<file path="src/rtl/axi_rd_arb_pkg.sv">
`timescale 1ns/1ps
`default_nettype none
// ============================================================================
// Module   : axi_rd_arb_pkg
// Purpose  : Shared state encoding, AXI constants and beat-count helper for
//            the 2:1 AXI read arbiter.
// Revision : 1.0 - initial release
// ============================================================================
package axi_rd_arb_pkg;

  typedef enum logic [1:0] {
    IDLE = 2'd0,
    AR   = 2'd1,
    R    = 2'd2
  } arb_state_e;

  localparam logic [1:0] BURST_FIXED = 2'b00;
  localparam logic [1:0] BURST_INCR  = 2'b01;
  localparam logic [1:0] BURST_WRAP  = 2'b10;

  localparam logic [1:0] RESP_OKAY   = 2'b00;
  localparam logic [1:0] RESP_EXOKAY = 2'b01;
  localparam logic [1:0] RESP_SLVERR = 2'b10;
  localparam logic [1:0] RESP_DECERR = 2'b11;

  // cnt is the number of beats already accepted before the current one.
  // A last beat must land exactly on index len; a non-last beat on index len
  // means the master is running past the requested length.
  function automatic logic beat_len_error(input logic [8:0] cnt,
                                          input logic [7:0] len,
                                          input logic       last);
    logic w_on_len;
    w_on_len = (cnt == {1'b0, len});
    return last ? !w_on_len : w_on_len;
  endfunction

endpackage
`default_nettype wire

</file>
<file path="src/rtl/axi_rd_arbiter_2x1_rr_arb2.sv">
`timescale 1ns/1ps
`default_nettype none
// ============================================================================
// Module   : rr_arb2
// Purpose  : Two-way round-robin grant selection, purely combinational.
// Revision : 1.0 - initial release
// ============================================================================
module rr_arb2 (
  input  logic [1:0] req,
  input  logic       last_grant,
  output logic       grant,
  output logic       grant_valid
);

  always_comb begin
    grant_valid = |req;
    grant       = 1'b0;
    unique case (req)
      2'b01:   grant = 1'b0;
      2'b10:   grant = 1'b1;
      2'b11:   grant = ~last_grant;
      default: grant = 1'b0;
    endcase
  end

endmodule
`default_nettype wire

</file>
<file path="src/rtl/axi_rd_arbiter_2x1.sv">
`timescale 1ns/1ps
`default_nettype none
// ============================================================================
// Module   : axi_rd_arbiter_2x1
// Purpose  : Shares one AXI4 read master port between instruction-fetch (s0)
//            and data/refill (s1) requesters, one burst in flight at a time.
// Revision : 1.0 - initial release
// ============================================================================
module axi_rd_arbiter_2x1
  import axi_rd_arb_pkg::*;
#(
  parameter int ADDR_W = 32,
  parameter int DATA_W = 32
) (
  input  logic              clk,
  input  logic              rst,
  // requester 0
  input  logic              s0_arvalid,
  output logic              s0_arready,
  input  logic [ADDR_W-1:0] s0_araddr,
  input  logic [7:0]        s0_arlen,
  input  logic [2:0]        s0_arsize,
  input  logic [1:0]        s0_arburst,
  output logic              s0_rvalid,
  input  logic              s0_rready,
  output logic [DATA_W-1:0] s0_rdata,
  output logic [1:0]        s0_rresp,
  output logic              s0_rlast,
  // requester 1
  input  logic              s1_arvalid,
  output logic              s1_arready,
  input  logic [ADDR_W-1:0] s1_araddr,
  input  logic [7:0]        s1_arlen,
  input  logic [2:0]        s1_arsize,
  input  logic [1:0]        s1_arburst,
  output logic              s1_rvalid,
  input  logic              s1_rready,
  output logic [DATA_W-1:0] s1_rdata,
  output logic [1:0]        s1_rresp,
  output logic              s1_rlast,
  // master
  output logic              m_arvalid,
  input  logic              m_arready,
  output logic [ADDR_W-1:0] m_araddr,
  output logic [7:0]        m_arlen,
  output logic [2:0]        m_arsize,
  output logic [1:0]        m_arburst,
  input  logic              m_rvalid,
  output logic              m_rready,
  input  logic [DATA_W-1:0] m_rdata,
  input  logic [1:0]        m_rresp,
  input  logic              m_rlast,
  // status
  output logic              len_err,
  output logic              busy
);

  arb_state_e        r_state;
  arb_state_e        w_state_nxt;
  logic              r_last_grant;
  logic              r_grant;
  logic [ADDR_W-1:0] r_addr;
  logic [7:0]        r_len;
  logic [2:0]        r_size;
  logic [1:0]        r_burst;
  logic [8:0]        r_beat_cnt;

  logic              w_arb_grant;
  logic              w_arb_valid;
  logic              w_req_hs;
  logic              w_beat;
  logic              w_in_r;

  rr_arb2 u_rr_arb2 (
    .req         ({s1_arvalid, s0_arvalid}),
    .last_grant  (r_last_grant),
    .grant       (w_arb_grant),
    .grant_valid (w_arb_valid)
  );

  // arready is a function of state and arvalid only, so every arready is a
  // completed handshake in the same cycle.
  assign w_req_hs = (r_state == IDLE) && w_arb_valid;
  assign w_in_r   = (r_state == R);
  assign w_beat   = w_in_r && m_rvalid && m_rready;

  always_comb begin
    w_state_nxt = r_state;
    unique case (r_state)
      IDLE:    if (w_req_hs)               w_state_nxt = AR;
      AR:      if (m_arready)              w_state_nxt = R;
      R:       if (w_beat && m_rlast)      w_state_nxt = IDLE;
      default:                             w_state_nxt = IDLE;
    endcase
  end

  always_ff @(posedge clk) begin
    if (rst) begin
      r_state      <= IDLE;
      r_last_grant <= 1'b1;
      r_grant      <= 1'b0;
      r_addr       <= '0;
      r_len        <= '0;
      r_size       <= '0;
      r_burst      <= '0;
      r_beat_cnt   <= '0;
    end else begin
      r_state <= w_state_nxt;
      if (w_req_hs) begin
        r_grant    <= w_arb_grant;
        r_addr     <= w_arb_grant ? s1_araddr  : s0_araddr;
        r_len      <= w_arb_grant ? s1_arlen   : s0_arlen;
        r_size     <= w_arb_grant ? s1_arsize  : s0_arsize;
        r_burst    <= w_arb_grant ? s1_arburst : s0_arburst;
        r_beat_cnt <= '0;
      end
      if (w_beat) begin
        r_beat_cnt <= r_beat_cnt + 9'd1;
        if (m_rlast) r_last_grant <= r_grant;
      end
    end
  end

  // Master AR channel is driven only from the captured fields.
  assign m_arvalid  = (r_state == AR);
  assign m_araddr   = r_addr;
  assign m_arlen    = r_len;
  assign m_arsize   = r_size;
  assign m_arburst  = r_burst;

  assign s0_arready = w_req_hs && !w_arb_grant;
  assign s1_arready = w_req_hs &&  w_arb_grant;

  always_comb begin
    m_rready  = 1'b0;
    s0_rvalid = 1'b0;
    s0_rdata  = '0;
    s0_rresp  = '0;
    s0_rlast  = 1'b0;
    s1_rvalid = 1'b0;
    s1_rdata  = '0;
    s1_rresp  = '0;
    s1_rlast  = 1'b0;
    if (w_in_r) begin
      if (r_grant) begin
        m_rready  = s1_rready;
        s1_rvalid = m_rvalid;
        s1_rdata  = m_rdata;
        s1_rresp  = m_rresp;
        s1_rlast  = m_rlast;
      end else begin
        m_rready  = s0_rready;
        s0_rvalid = m_rvalid;
        s0_rdata  = m_rdata;
        s0_rresp  = m_rresp;
        s0_rlast  = m_rlast;
      end
    end
  end

  assign len_err = w_beat && beat_len_error(r_beat_cnt, r_len, m_rlast);
  assign busy    = (r_state != IDLE);

endmodule
`default_nettype wire

</file>
<file path="config.mk">
export PLATFORM = ihp-sg13g2
export DESIGN_NAME = axi_rd_arbiter_2x1
export DESIGN_NICKNAME = d
export VERILOG_FILES = /design/src/rtl/axi_rd_arb_pkg.sv /design/src/rtl/axi_rd_arbiter_2x1_rr_arb2.sv /design/src/rtl/axi_rd_arbiter_2x1.sv
export SDC_FILE = /design/constraint.sdc
export NUM_CORES = 1
export LEC_CHECK = 0
export CORE_ASPECT_RATIO = 1.25
export CORE_MARGIN = 30
export CORE_UTILIZATION = 45
export DETAILED_ROUTE_END_ITERATION = 10
export DONT_BUFFER_PORTS = 1
export GPL_TIMING_DRIVEN = 1
export PLACE_DENSITY = 0.72
export SYNTH_ARGS = -nofsm -noshare
export SYNTH_HDL_FRONTEND = slang
export SYNTH_SLANG_ARGS = --single-unit
</file>
<file path="constraint.sdc">
create_clock -name clk -period 1 [get_ports clk]
set_input_delay 0.05 -clock clk [delete_from_list [all_inputs] [get_ports clk]]
set_output_delay 0.05 -clock clk [all_outputs]
set_load 0.01 [all_outputs]
</file>
======== Word-level counts from Yosys, hierarchy flattened ========
Cells that the tools add are included.
storage, ports and cells
  register bits after elaboration ......... 58
  latch bits .............................. 0
  RAM bits ................................ 0
  bits in read-only memories .............. 0
  bits of input ports ..................... 133
  output and inout bits ................... 123
  memories kept ........................... 0
cells by class
  $add $sub $neg .......................... 1
  $mul .................................... 0
  divide/modulo/power cells ............... 0
  $lt $le $gt $ge ......................... 0
  eq/ne operators ......................... 8
  shift operators ......................... 0
  mux-type cells .......................... 30
  bitwise logic cells ..................... 1
  reductions and logical operators ........ 15
operators with widths
  kind                   number
  $mux W32               5
  $mux W9                2
  $mux W2                8
  $mux W1                11
  $add A9 B1 Y9 const B  1
  $eq A9 B8 Y1           1
  $mux W8                1
  $logic_and A1 B1 Y1    7
  $eq A2 B2 Y1 const B   3
  $pmux W2 S3            1
  $ne A2 B1 Y1 const B   2
  $reduce_bool A2 Y1     2
  $mux W3                1
  $reduce_and A3 Y1      1
  $eq A2 B1 Y1 const B   1
  $logic_not A1 Y1       2
  $logic_not A2 Y1       1
  $ne A2 B2 Y1 const B   1
  $pmux W1 S2            1
  $reduce_and A2 Y1      1
  $reduce_or A2 Y1       1
  $not A1 Y1             1

======== Logic depth before layout (Yosys ltp) ========
Gate-level depths: netlist of run 1.
  depth after elaboration ................. 6
  mapped depth ............................ 7
  mapped depth without buffers ............ 5

======== Cells and area by module ========
A second synthesis of run 1 with hierarchy kept.
unflattened totals
  cell total of the unflattened synthesis .. 438
  area, all modules ....................... 6684.2 sq um
modules (own cells, without submodules)
  module              instances  cells each  area an instance (sq um)  seq. area each (sq um)
  axi_rd_arbiter_2x1  1          435         6660.6                    2841.4
  rr_arb2             1          3           23.6                      0.0

======== Least setup slack after synthesis of run 1 ========
No wires, ideal clock.
  path kind ............................... flip-flop to flip-flop
  start point ............................. register r_state[1]
  end point ............................... register r_beat_cnt[4]
  arrival ................................. 0.858 ns
  data required time ...................... 0.878 ns
  setup slack ............................. 0.020 ns
  cell stages (with the launch flop) ...... 7
  period minus slack after synthesis ...... 0.980 ns
  cell sequence ........................... dfrbpq_1 > nor2b_1 > buf_4 > and3_1 > buf_1 > mux2_2 > a21oi_1
on the way
  cells in the longest elaborated chain, start to end .. 4
  elaborated cells between the ends (all ways) .. 8
  classes of those cells .................. 1 x eq/ne; 2 x mux; 5 x reduce/logical
ends and longest elaborated chain
  element                                         line                                                 source
  from (decl)                                     axi_rd_arbiter_2x1.sv:58                             arb_state_e r_state;
  from (signal assigned)                          axi_rd_arbiter_2x1.sv:108                            r_state <= w_state_nxt;
  $eq A2 B2 Y1                                    axi_rd_arbiter_2x1.sv:84                             assign w_in_r = (r_state == R);
  $mux W1 or $logic_and A1 B1 Y1 (tied branches)  axi_rd_arbiter_2x1.sv:144, axi_rd_arbiter_2x1.sv:85
  $logic_and A1 B1 Y1                             axi_rd_arbiter_2x1.sv:85                             assign w_beat = w_in_r && m_rvalid && m_rready;
  $mux W9 or $reduce_bool A2 Y1 (tied branches)   -
  to (signal assigned)                            axi_rd_arbiter_2x1.sv:118                            r_beat_cnt <= r_beat_cnt + 9'd1;
  to (decl)                                       axi_rd_arbiter_2x1.sv:66                             logic [8:0] r_beat_cnt;
Parallel ways exist; a longest one is shown, timed or not.
A chain may end at the register's enable or synchronous reset.

======== Worst setup path in the final report of run 1 ========
  start point ............................. register r_beat_cnt[7]
  end point ............................... output len_err
on the way
  cells in the longest elaborated chain, start to end .. 4
ends and longest elaborated chain
  element                line                       source
  $eq A9 B8 Y1 *         axi_rd_arb_pkg.sv:33       w_on_len = (cnt == {1'b0, len});
  $logic_not A1 Y1       axi_rd_arb_pkg.sv:34       return last ? !w_on_len : w_on_len;
  $mux W1 *              axi_rd_arb_pkg.sv:34
  $logic_and A1 B1 Y1 *  axi_rd_arbiter_2x1.sv:161  assign len_err = w_beat && beat_len_error(r_beat_cnt, r_len, m_rlast);
  to (decl)              axi_rd_arbiter_2x1.sv:54   output logic len_err,
Every way passes the cells marked *; elsewhere a longest branch is shown, timed or not.

==> results of run 1 <==
[logic make-up after synthesis]
group	share of synthesized area, %
buffers and inverters	10.99
other	0.1032
AND/OR/NAND/NOR	34.98
XOR/XNOR	1.857
multiplexers	1.341
flip-flops	40.40
AO/OA/AOI/OAI	10.34
[sequential cells by signal, indices dropped and copies added, names as in the netlist]
name	cells
r_state	2
m_araddr	32
r_grant	1
m_arsize	3
m_arburst	2
r_last_grant	1
m_arlen	8
r_beat_cnt	9
[cell type report]
| cell class | count | area [sq um] | area share, % |
|---|---|---|---|
| sequential | 58 | 2854 | 24.28 |
| timing repair buffer | 226 | 3810 | 32.41 |
| multi-input combinational | 354 | 4030 | 34.28 |
| tie | 58 | 420.9 | 3.581 |
| clock buffer | 17 | 391.9 | 3.334 |
| inverter | 37 | 215.9 | 1.837 |
| clock inverter | 6 | 32.66 | 0.2778 |
[cell usage after synthesis]
cell type,n
and2_1,75
nor3_1,67
dfrbpq_1,58
a21oi_1,54
nor2_1,41
inv_1,37
and3_1,36
buf_1,21
buf_2,19
nand2_1,15
a22oi_1,14
nand3_1,9
buf_8,8
xnor2_1,8
nand2b_1,5
nor2b_1,5
o21ai_1,5
buf_4,4
mux2_1,3
nand4_1,3
a21o_1,2
and4_1,2
mux2_2,2
nand3b_1,2
a21oi_2,1
and4_2,1
nor4_1,1
or2_1,1
or3_1,1
tiehi,1
xor2_1,1
[report_power, final]
group	switching [uW]	internal (uW)	total (uW)
combinational	805	1030	1830
sequential	162	3400	3570
clock	772	1220	2000
[per-stage QoR]
step                setup slack (ns)  instances
floorplan                    0.01961        559
global placement            -0.07608        587
detailed placement           -0.1064        587
CTS                          -0.2690        725
global route                 -0.5796        756
finish                       -0.4744        756
[worst max path at each step]
stage	startpoint	endpoint	slack, ns	cells after the start
after floorplan	r_state[1]	r_beat_cnt[4]	0.02	6
after global placement	r_state[1]	s0_rdata[24]	-0.08	6
after detailed placement	r_state[1]	s0_rdata[25]	-0.11	6
after CTS	m_arlen[7]	len_err	-0.27	4
after global routing	r_beat_cnt[7]	len_err	-0.58	4
final	r_beat_cnt[7]	len_err	-0.47	4
[what timing repair did]
item	4_1_cts	5_1_grt
hold buffers	98	1
hold endpoints to repair	58	3
setup buffers	18	20
pin swaps	93	66
endpoints found under the setup margin	104	136
gates resized for setup	190	92
[worst reg2reg max path: cells and delay by family (launching register included)]
family	cells	stage delay, ns
buffers and inverters	4	0.32
and+or+nand+nor	3	0.40
DFF	1	0.20
muxes	1	0.16
[per-layer routing]
metal | wire length [microns] | vias to the layer above
Metal5 | 77 | -
Metal1 | - | 2161
Metal4 | 4487 | 10
Metal2 | 16890 | 2462
Metal3 | 11500 | 482
==> impl_metrics.ini, run 1 <==
[run_status]
outcome = finished with violations
violations = max-fanout violations, negative setup slack

[placement]
gp_congestion = 0.6775
place_area_sq_um = 7679
port_buffers = 0
hpwl_microns = 18730

[critical_path]
crit_fanout = 2
crit_type = flop to output pin
r2r_setup_slack_ns = -0.20
crit_buf_inv = 0
reg2reg_from = r_state[1]
r2r_cells = 8
endpoint_kind = output pin
path_cells = xnor2_1 -> nand4_1 -> nor4_2 -> mux2_2
required_ns = 0.95
critPathTopFamily = simple AND/OR/NAND/NOR gates
critPathMaxStageDelay_ns = 0.26
crit_path_top_delay_cell = nand4_1
cp-start-kind = flop
r2r-end = r_beat_cnt[6]
arrival_ns = 1.42

[sta]
setup_ws_ns = -0.4744
hold_slack_ns = 0.05996
setup-violations-final = 134
min_period_ns = 1.474
grt_setup_unrepaired = true
finClkSkew_ns = 0.007099
slew_headroom_pct = 90.78
final-max-slew-violation-count = 0
drv_fanout = 1
fmax_ghz = 0.6782
fin_crit_sh_pct = 147.4
tightest_slew_ns = 0.2312
totalNegativeSetupSlack_ns = -21.41
timing.final.hold_violations = 0

[global_route]
grt-busiest-layer = Metal2
grt_pass1_wl_microns = 39630
antenna_found_initial = 0
grt_use_metal2_pct = 30.71
grt_usage_pct = 11.15
grt_max_degree = 58
metal3_usage_pct = 13.27
grt_overflow = 0
use_metal4_pct = 2.867
grt_pass1_vias = 4498

[clocking]
cts.sinks = 58
clock_latency_ns = 0.34
clock_path_buffers = 2
cts_root_buf = buf_4
cts_tree = done
path_clk_slew_ns = 0.03
cts_buffers = 17
cts_max_level = 4

[detailed_routing]
firstDrtPassIters = 5
drc = 0
via_per_inst = 6.766
num_vias = 5115
ant_nets = 0
wire_per_inst_microns = 43.58
wl_microns = 32950
drtIter0Drc = 626

[synth]
synthesis.instances = 502
postSynthAreaPerCell_sq_um = 14.01
ys_ff_latch = 58
syn_area_sq_um = 7034
ys_types = 31
synth.yosys.seq_area_share_pct = 40.40
yosysWarnings = 1
synth_top_area_share_pct = 40.40
yosysTopAreaCell = dfrbpq_1
netlist_top_cells_area = dfrbpq_1 40%, and2_1 9.7%, nor3_1 8.6%

[final_layout]
areaGrowthSynthToFinish_pct = 67.11
n_fill_cell = 510
fin_util_pct = 77.57
layout_common_cells = 99 x dlygate4sd3_1, 73 x and2_2, 58 x tiehi
layout-drive-gt1-share_pct = 33.73
final_nets = 885
fin_area_sq_um = 11760
final_common_cell = dlygate4sd3_1
diodes = 0

[worst_hold_path]
hold_class = input port to flop
min_from = m_rlast
min_to = r_last_grant
whs_path_depth = 3

[pwr]
p_leak_uw = 0.3674
p_per_area_nw_per_um2 = 629.0
total_power_uw = 7394
peakVddDrop_mv = 8.696

[flow_run]
cap_violations = 0

[die]
start_util_pct = 46.42
taps = 0
core_sq_um = 15150
die_w_microns = 171.8
die_area_sq_um = 34330
fp.dieH_microns = 199.8
io_pins = 256
fp-row-count = 36
No activity file was read; power rests on OpenSTA's default activity.
==> run 2: changes to the inputs <==
--- a/config.mk
+++ b/config.mk
@@ -5,7 +5,6 @@
 export SDC_FILE = /design/constraint.sdc
 export NUM_CORES = 1
 export LEC_CHECK = 0
-export CORE_ASPECT_RATIO = 1.25
 export CORE_MARGIN = 30
 export CORE_UTILIZATION = 45
 export DETAILED_ROUTE_END_ITERATION = 10
==> run 2 against run 1 <==
Compared with the run above: flip-flop and latch count did not move; the run ends with negative hold slack, max-fanout violations, negative setup slack unresolved; register-to-register slack improved by 0.05 ns; clock power fell by 4%; core utilization fell by 14 points; via count fell by 26%; critical path type unchanged; global-route usage fell by 2.6 points; sequential power barely moved.
==> impl_metrics.ini, run 2 (synthesized netlist as in run 1, its figures left out) <==
[run_status]
outcome = finished with violations
violations = negative hold slack, max-fanout violations, negative setup slack

[die]
die_w_microns = 185.0
fp.dieH_microns = 185.0
fp-row-count = 33
start_util_pct = 45.36
core_sq_um = 15510
io_pins = 256
die_area_sq_um = 34240
taps = 0

[global_route]
grt_overflow = 0
grt_pass1_wl_microns = 31490
grt_max_degree = 70
grt_pass1_vias = 3733
grt_usage_pct = 8.529
antenna_found_initial = 0

[critical_path]
endpoint_kind = output pin
worstSetupEndpoint = len_err
crit_fanout = 5
r2r-end = m_arlen[4]
critPathMaxStageDelay_ns = 0.19
path_cells = nor2b_2 -> buf_2 -> buf_8 -> and3_2 -> and2_1 -> mux2_2
reg2reg_from = r_state[1]
required_ns = 0.95
r2r_setup_slack_ns = -0.15
cp-start-kind = flop
arrival_ns = 1.20
r2r_cells = 10
cp-startpoint = r_state[1]
crit_type = flop to output pin
crit_path_top_delay_cell = dfrbpq_2

[clocking]
cts_root_buf = buf_4
cts_tree = done
cts.sinks = 58
clock_latency_ns = 0.33
cts_max_level = 4
cts_buffers = 17
path_clk_slew_ns = 0.03
cts_hold_buf = 2
clock_path_buffers = 2

[detailed_routing]
wl_microns = 22900
firstDrtPassIters = 6
via_per_inst = 6.011
num_vias = 3799
drc = 0
ant_nets = 0
wire_per_inst_microns = 36.24
drtIter0Drc = 330

[final_layout]
final_nets = 761
n_fill_cell = 766
layout-drive-gt1-share_pct = 42.56
diodes = 0
fin_area_sq_um = 9854
layout_common_cells = 73 x and2_2, 58 x tiehi, 50 x dfrbpq_1
fin_util_pct = 63.54
largest_reg_flops = 32
areaGrowthSynthToFinish_pct = 40.08
final_common_cell = and2_2

[sta]
min_period_ns = 1.252
timing.final.hold_violations = 58
final-max-slew-violation-count = 0
drv_fanout = 1
tightest_slew_ns = 0.1904
hold_slack_ns = -0.2138
fmax_ghz = 0.7990
setup-violations-final = 132
setup_ws_ns = -0.2515
grt_setup_unrepaired = true
finClkSkew_ns = 0.002142
slew_headroom_pct = 92.41
fin_crit_sh_pct = 125.2

[pwr]
p_clk_share_pct = 28.2
switching_share_pct = 21.22
combPwrFrac_pct = 19.3
peakVddDrop_mv = 9.165
p_leak_uw = 0.4455
p_per_area_nw_per_um2 = 689.0
intPower_uw = 5348
seqPwrFrac_pct = 52.5
p_switching_uw = 1441

[placement]
port_buffers = 0
hpwl_microns = 17860
place_area_sq_um = 7708
gp_congestion = 0.6190

[flow_run]
cap_violations = 0

[worst_hold_path]
hold_class = input port to flop
[run 2: layout make-up]
cell class / count / area, sq um / share of cell area (%)
multi-input combinational: 354 / 4081 / 41.41
sequential: 58 / 2856 / 28.98
timing repair buffer: 102 / 1867 / 18.95
tie: 58 / 420.9 / 4.272
clock buffer: 17 / 391.9 / 3.977
inverter: 37 / 205.0 / 2.081
clock inverter: 6 / 32.66 / 0.3314
[run 2: power by group through the flow]
stage	logic (uW)	clock network, uW	registers [uW]
6_report	1310	1920	3560
2_1_floorplan	599	0	3530
5_1_grt	1410	2040	3590
4_1_cts	1210	1950	3570
3_3_place_gp	790	0	3580
3_5_place_dp	813	0	3580
[run 2: critical path: cells and delay by family (launching register included)]
kind / cells / cell delay [ns]
flops: 1 / 0.19
mux: 1 / 0.14
buf+inv: 2 / 0.18
simple gates: 3 / 0.37
[run 2: timing repair]
item,4_1_cts,5_1_grt
pin swaps,116,53
endpoints found under the hold margin,58,58
setup buffers,23,16
setup endpoints to repair,127,135
gates cloned,0,0
gates resized for setup,219,44
[run 2: metrics by stage]
| step | hold WS (ns) | setup slack, ns | std cells | total power, uW | setup TNS, ns |
|---|---|---|---|---|---|
| final | -0.2138 | -0.2515 | 632 | 6789 | -17.02 |
| after global routing | -0.2001 | -0.3299 | 632 | 7035 | -27.33 |
| after CTS | -0.1988 | -0.2786 | 624 | 6725 | -13.82 |
| after detailed placement | 0.1429 | -0.08168 | 577 | 4397 | -1.222 |
| after global placement | 0.1395 | -0.04985 | 577 | 4371 | -0.2682 |
| after floorplan | 0.1707 | 0.01961 | 559 | 4131 | 0 |
[run 2: routing by layer]
metal | wire length, microns | vias up | GRT usage (%)
Metal5 | 0 | - | 0
Metal4 | 495 | 0 | 0.1432
Metal3 | 8348 | 103 | 11.21
Metal2 | 14060 | 1783 | 24.25
Metal1 | - | 1913 | -
[run 2: worst min-delay path by stage]
stage                          start            end  cells past startpoint
after floorplan           m_rdata[0]    s0_rdata[0]                      1
after global placement           rst  r_beat_cnt[8]                      1
after detailed placement         rst    m_araddr[9]                      1
after CTS                        rst    m_araddr[6]                      1
after global routing             rst    m_araddr[6]                      1
final                            rst    m_araddr[6]                      1
==> run 3: changes to the inputs <==
--- a/config.mk
+++ b/config.mk
@@ -5,12 +5,14 @@
 export SDC_FILE = /design/constraint.sdc
 export NUM_CORES = 1
 export LEC_CHECK = 0
+export CORE_ASPECT_RATIO = 0.8
 export CORE_MARGIN = 30
 export CORE_UTILIZATION = 45
 export DETAILED_ROUTE_END_ITERATION = 10
 export DONT_BUFFER_PORTS = 1
 export GPL_TIMING_DRIVEN = 1
 export PLACE_DENSITY = 0.72
+export SKIP_CTS_REPAIR_TIMING = 1
 export SYNTH_ARGS = -nofsm -noshare
 export SYNTH_HDL_FRONTEND = slang
 export SYNTH_SLANG_ARGS = --single-unit
==> run 3 against run 2 <==
Compared with the run above: the run still ends with negative hold slack, max-fanout violations, negative setup slack unresolved; flip-flop and latch count stayed put; power is 16% higher; sequential power barely moved; hold slack gained 0.19 ns; cell count rose by 5.4%; combinational power is 24% lower; via count grew 10%; register-to-register slack barely moved; critical path depth is 1 higher; final area decreased by 1.3%; clock power rose by 72%; non-clock buffer count grew 34.
==> impl_metrics.ini, run 3 (synthesized netlist as in run 1, its figures left out) <==
[run_status]
outcome = finished with violations
violations = negative hold slack, max-fanout violations, negative setup slack

[critical_path]
cp-start-kind = flop
endpoint_kind = output pin
arrival_ns = 1.15
crit_type = flop to output pin
crit_fanout = 8
required_ns = 0.95
r2r_setup_slack_ns = -0.14

[final_layout]
final_cell_count_no_fill = 666
areaGrowthSynthToFinish_pct = 38.25
fin_util_pct = 63.73
largest_reg_flops = 32
final_nets = 795
layout-drive-gt1-share_pct = 23.12
layout_common_cells = 65 x and2_2, 64 x nor3_1, 58 x tiehi
diodes = 0
final_common_cell = and2_2

[clocking]
path_clk_slew_ns = 0.03
clock_path_buffers = 2
cts.sinks = 58
cts_max_level = 4
cts_buffers = 17
cts_tree = done
clock_latency_ns = 0.29
cts_root_buf = buf_8

[global_route]
grt_overflow = 0
grt_usage_pct = 8.001
grt_max_degree = 70
grt_pass1_wl_microns = 29590
antenna_found_initial = 0
grt_pass1_vias = 3586

[die]
taps = 0
core_sq_um = 15260
io_pins = 256
die_w_microns = 199.8
fp.dieH_microns = 171.8
die_area_sq_um = 34330
start_util_pct = 46.10
fp-row-count = 29

[detailed_routing]
route.layer.metal2.wl_microns = 14560
wl_microns = 24320
via_per_inst = 6.287
drtIter0Drc = 362
dr_wl_metal4_microns = 1561
top_layer_used = Metal4
metal3_length_microns = 8200
ant_nets = 0
num_vias = 4187
wire_per_inst_microns = 36.52
drc = 0
firstDrtPassIters = 4

[sta]
slew_headroom_pct = 92.97
grt_setup_unrepaired = true
min_period_ns = 1.198
final-max-slew-violation-count = 0
totalNegativeSetupSlack_ns = -11.07
timing.final.hold_violations = 11
tightest_slew_ns = 0.1762
fin_crit_sh_pct = 119.8
fmax_ghz = 0.8348
hold_slack_ns = -0.02425
finClkSkew_ns = 0.01693
setup_ws_ns = -0.1979
drv_fanout = 2
setup-violations-final = 115

[placement]
port_buffers = 0
placed_cells = 579
hpwl_microns = 18300
gp_congestion = 0.6341

[flow_run]
cap_violations = 0

[worst_hold_path]
hold_class = input port to flop

[pwr]
p_leak_uw = 0.4423
p_per_area_nw_per_um2 = 809.0
peakVddDrop_mv = 7.446
-- run 3: worst paths after layout --
| kind | end | depth (start not counted) | start |
|---|---|---|---|
| setup reg to reg | m_arlen[4] | 7 | r_state[0] |
| hold / removal | m_araddr[5] | 4 | s0_araddr[5] |
| setup / recovery | s0_rdata[2] | 7 | r_state[1] |
| hold reg to reg | m_araddr[24] | 2 | m_araddr[24] |
-- run 3: final cells by class --
type                       instances  area [sq um]
clock inverter                     6         32.66
multi-input combinational        354          3580
fill                             707          5534
inverter                          37         203.2
sequential                        58          2863
tie                               58         420.9
clock buffer                      17         749.3
timing repair buffer             136          1876
-- run 3: power by group --
| group | internal [uW] | switching, uW | total, uW |
|---|---|---|---|
| Combinational | 480 | 517 | 997 |
| Sequential | 3410 | 155 | 3570 |
| Clock | 2410 | 897 | 3300 |
-- run 3: stage by stage --
| step | total power (uW) | area, sq um | setup WS (ns) |
|---|---|---|---|
| CTS | 7682 | 8430 | -0.3594 |
| floorplan | 4131 | 7448 | 0.01961 |
| global route | 8109 | 9725 | -0.2740 |
| global placement | 4335 | 7640 | -0.04358 |
| detailed placement | 4362 | 7648 | -0.1091 |
| finish | 7867 | 9725 | -0.1979 |
-- run 3: metal layers --
metal   vias up  GRT usage [%]
Metal4        0              0
Metal3      218          10.27
Metal5        -              0
Metal1     1981              -
Metal2     1988          23.26
-- run 3: worst max-delay path, cell delays in order (launching register included) --
cell and delay (ns):
dfrbpq_2 0.19, nor2b_2 0.12, nor2b_1 0.11, buf_2 0.11, buf_8 0.09, buf_16 0.07
buf_16 0.06, and2_2 0.11
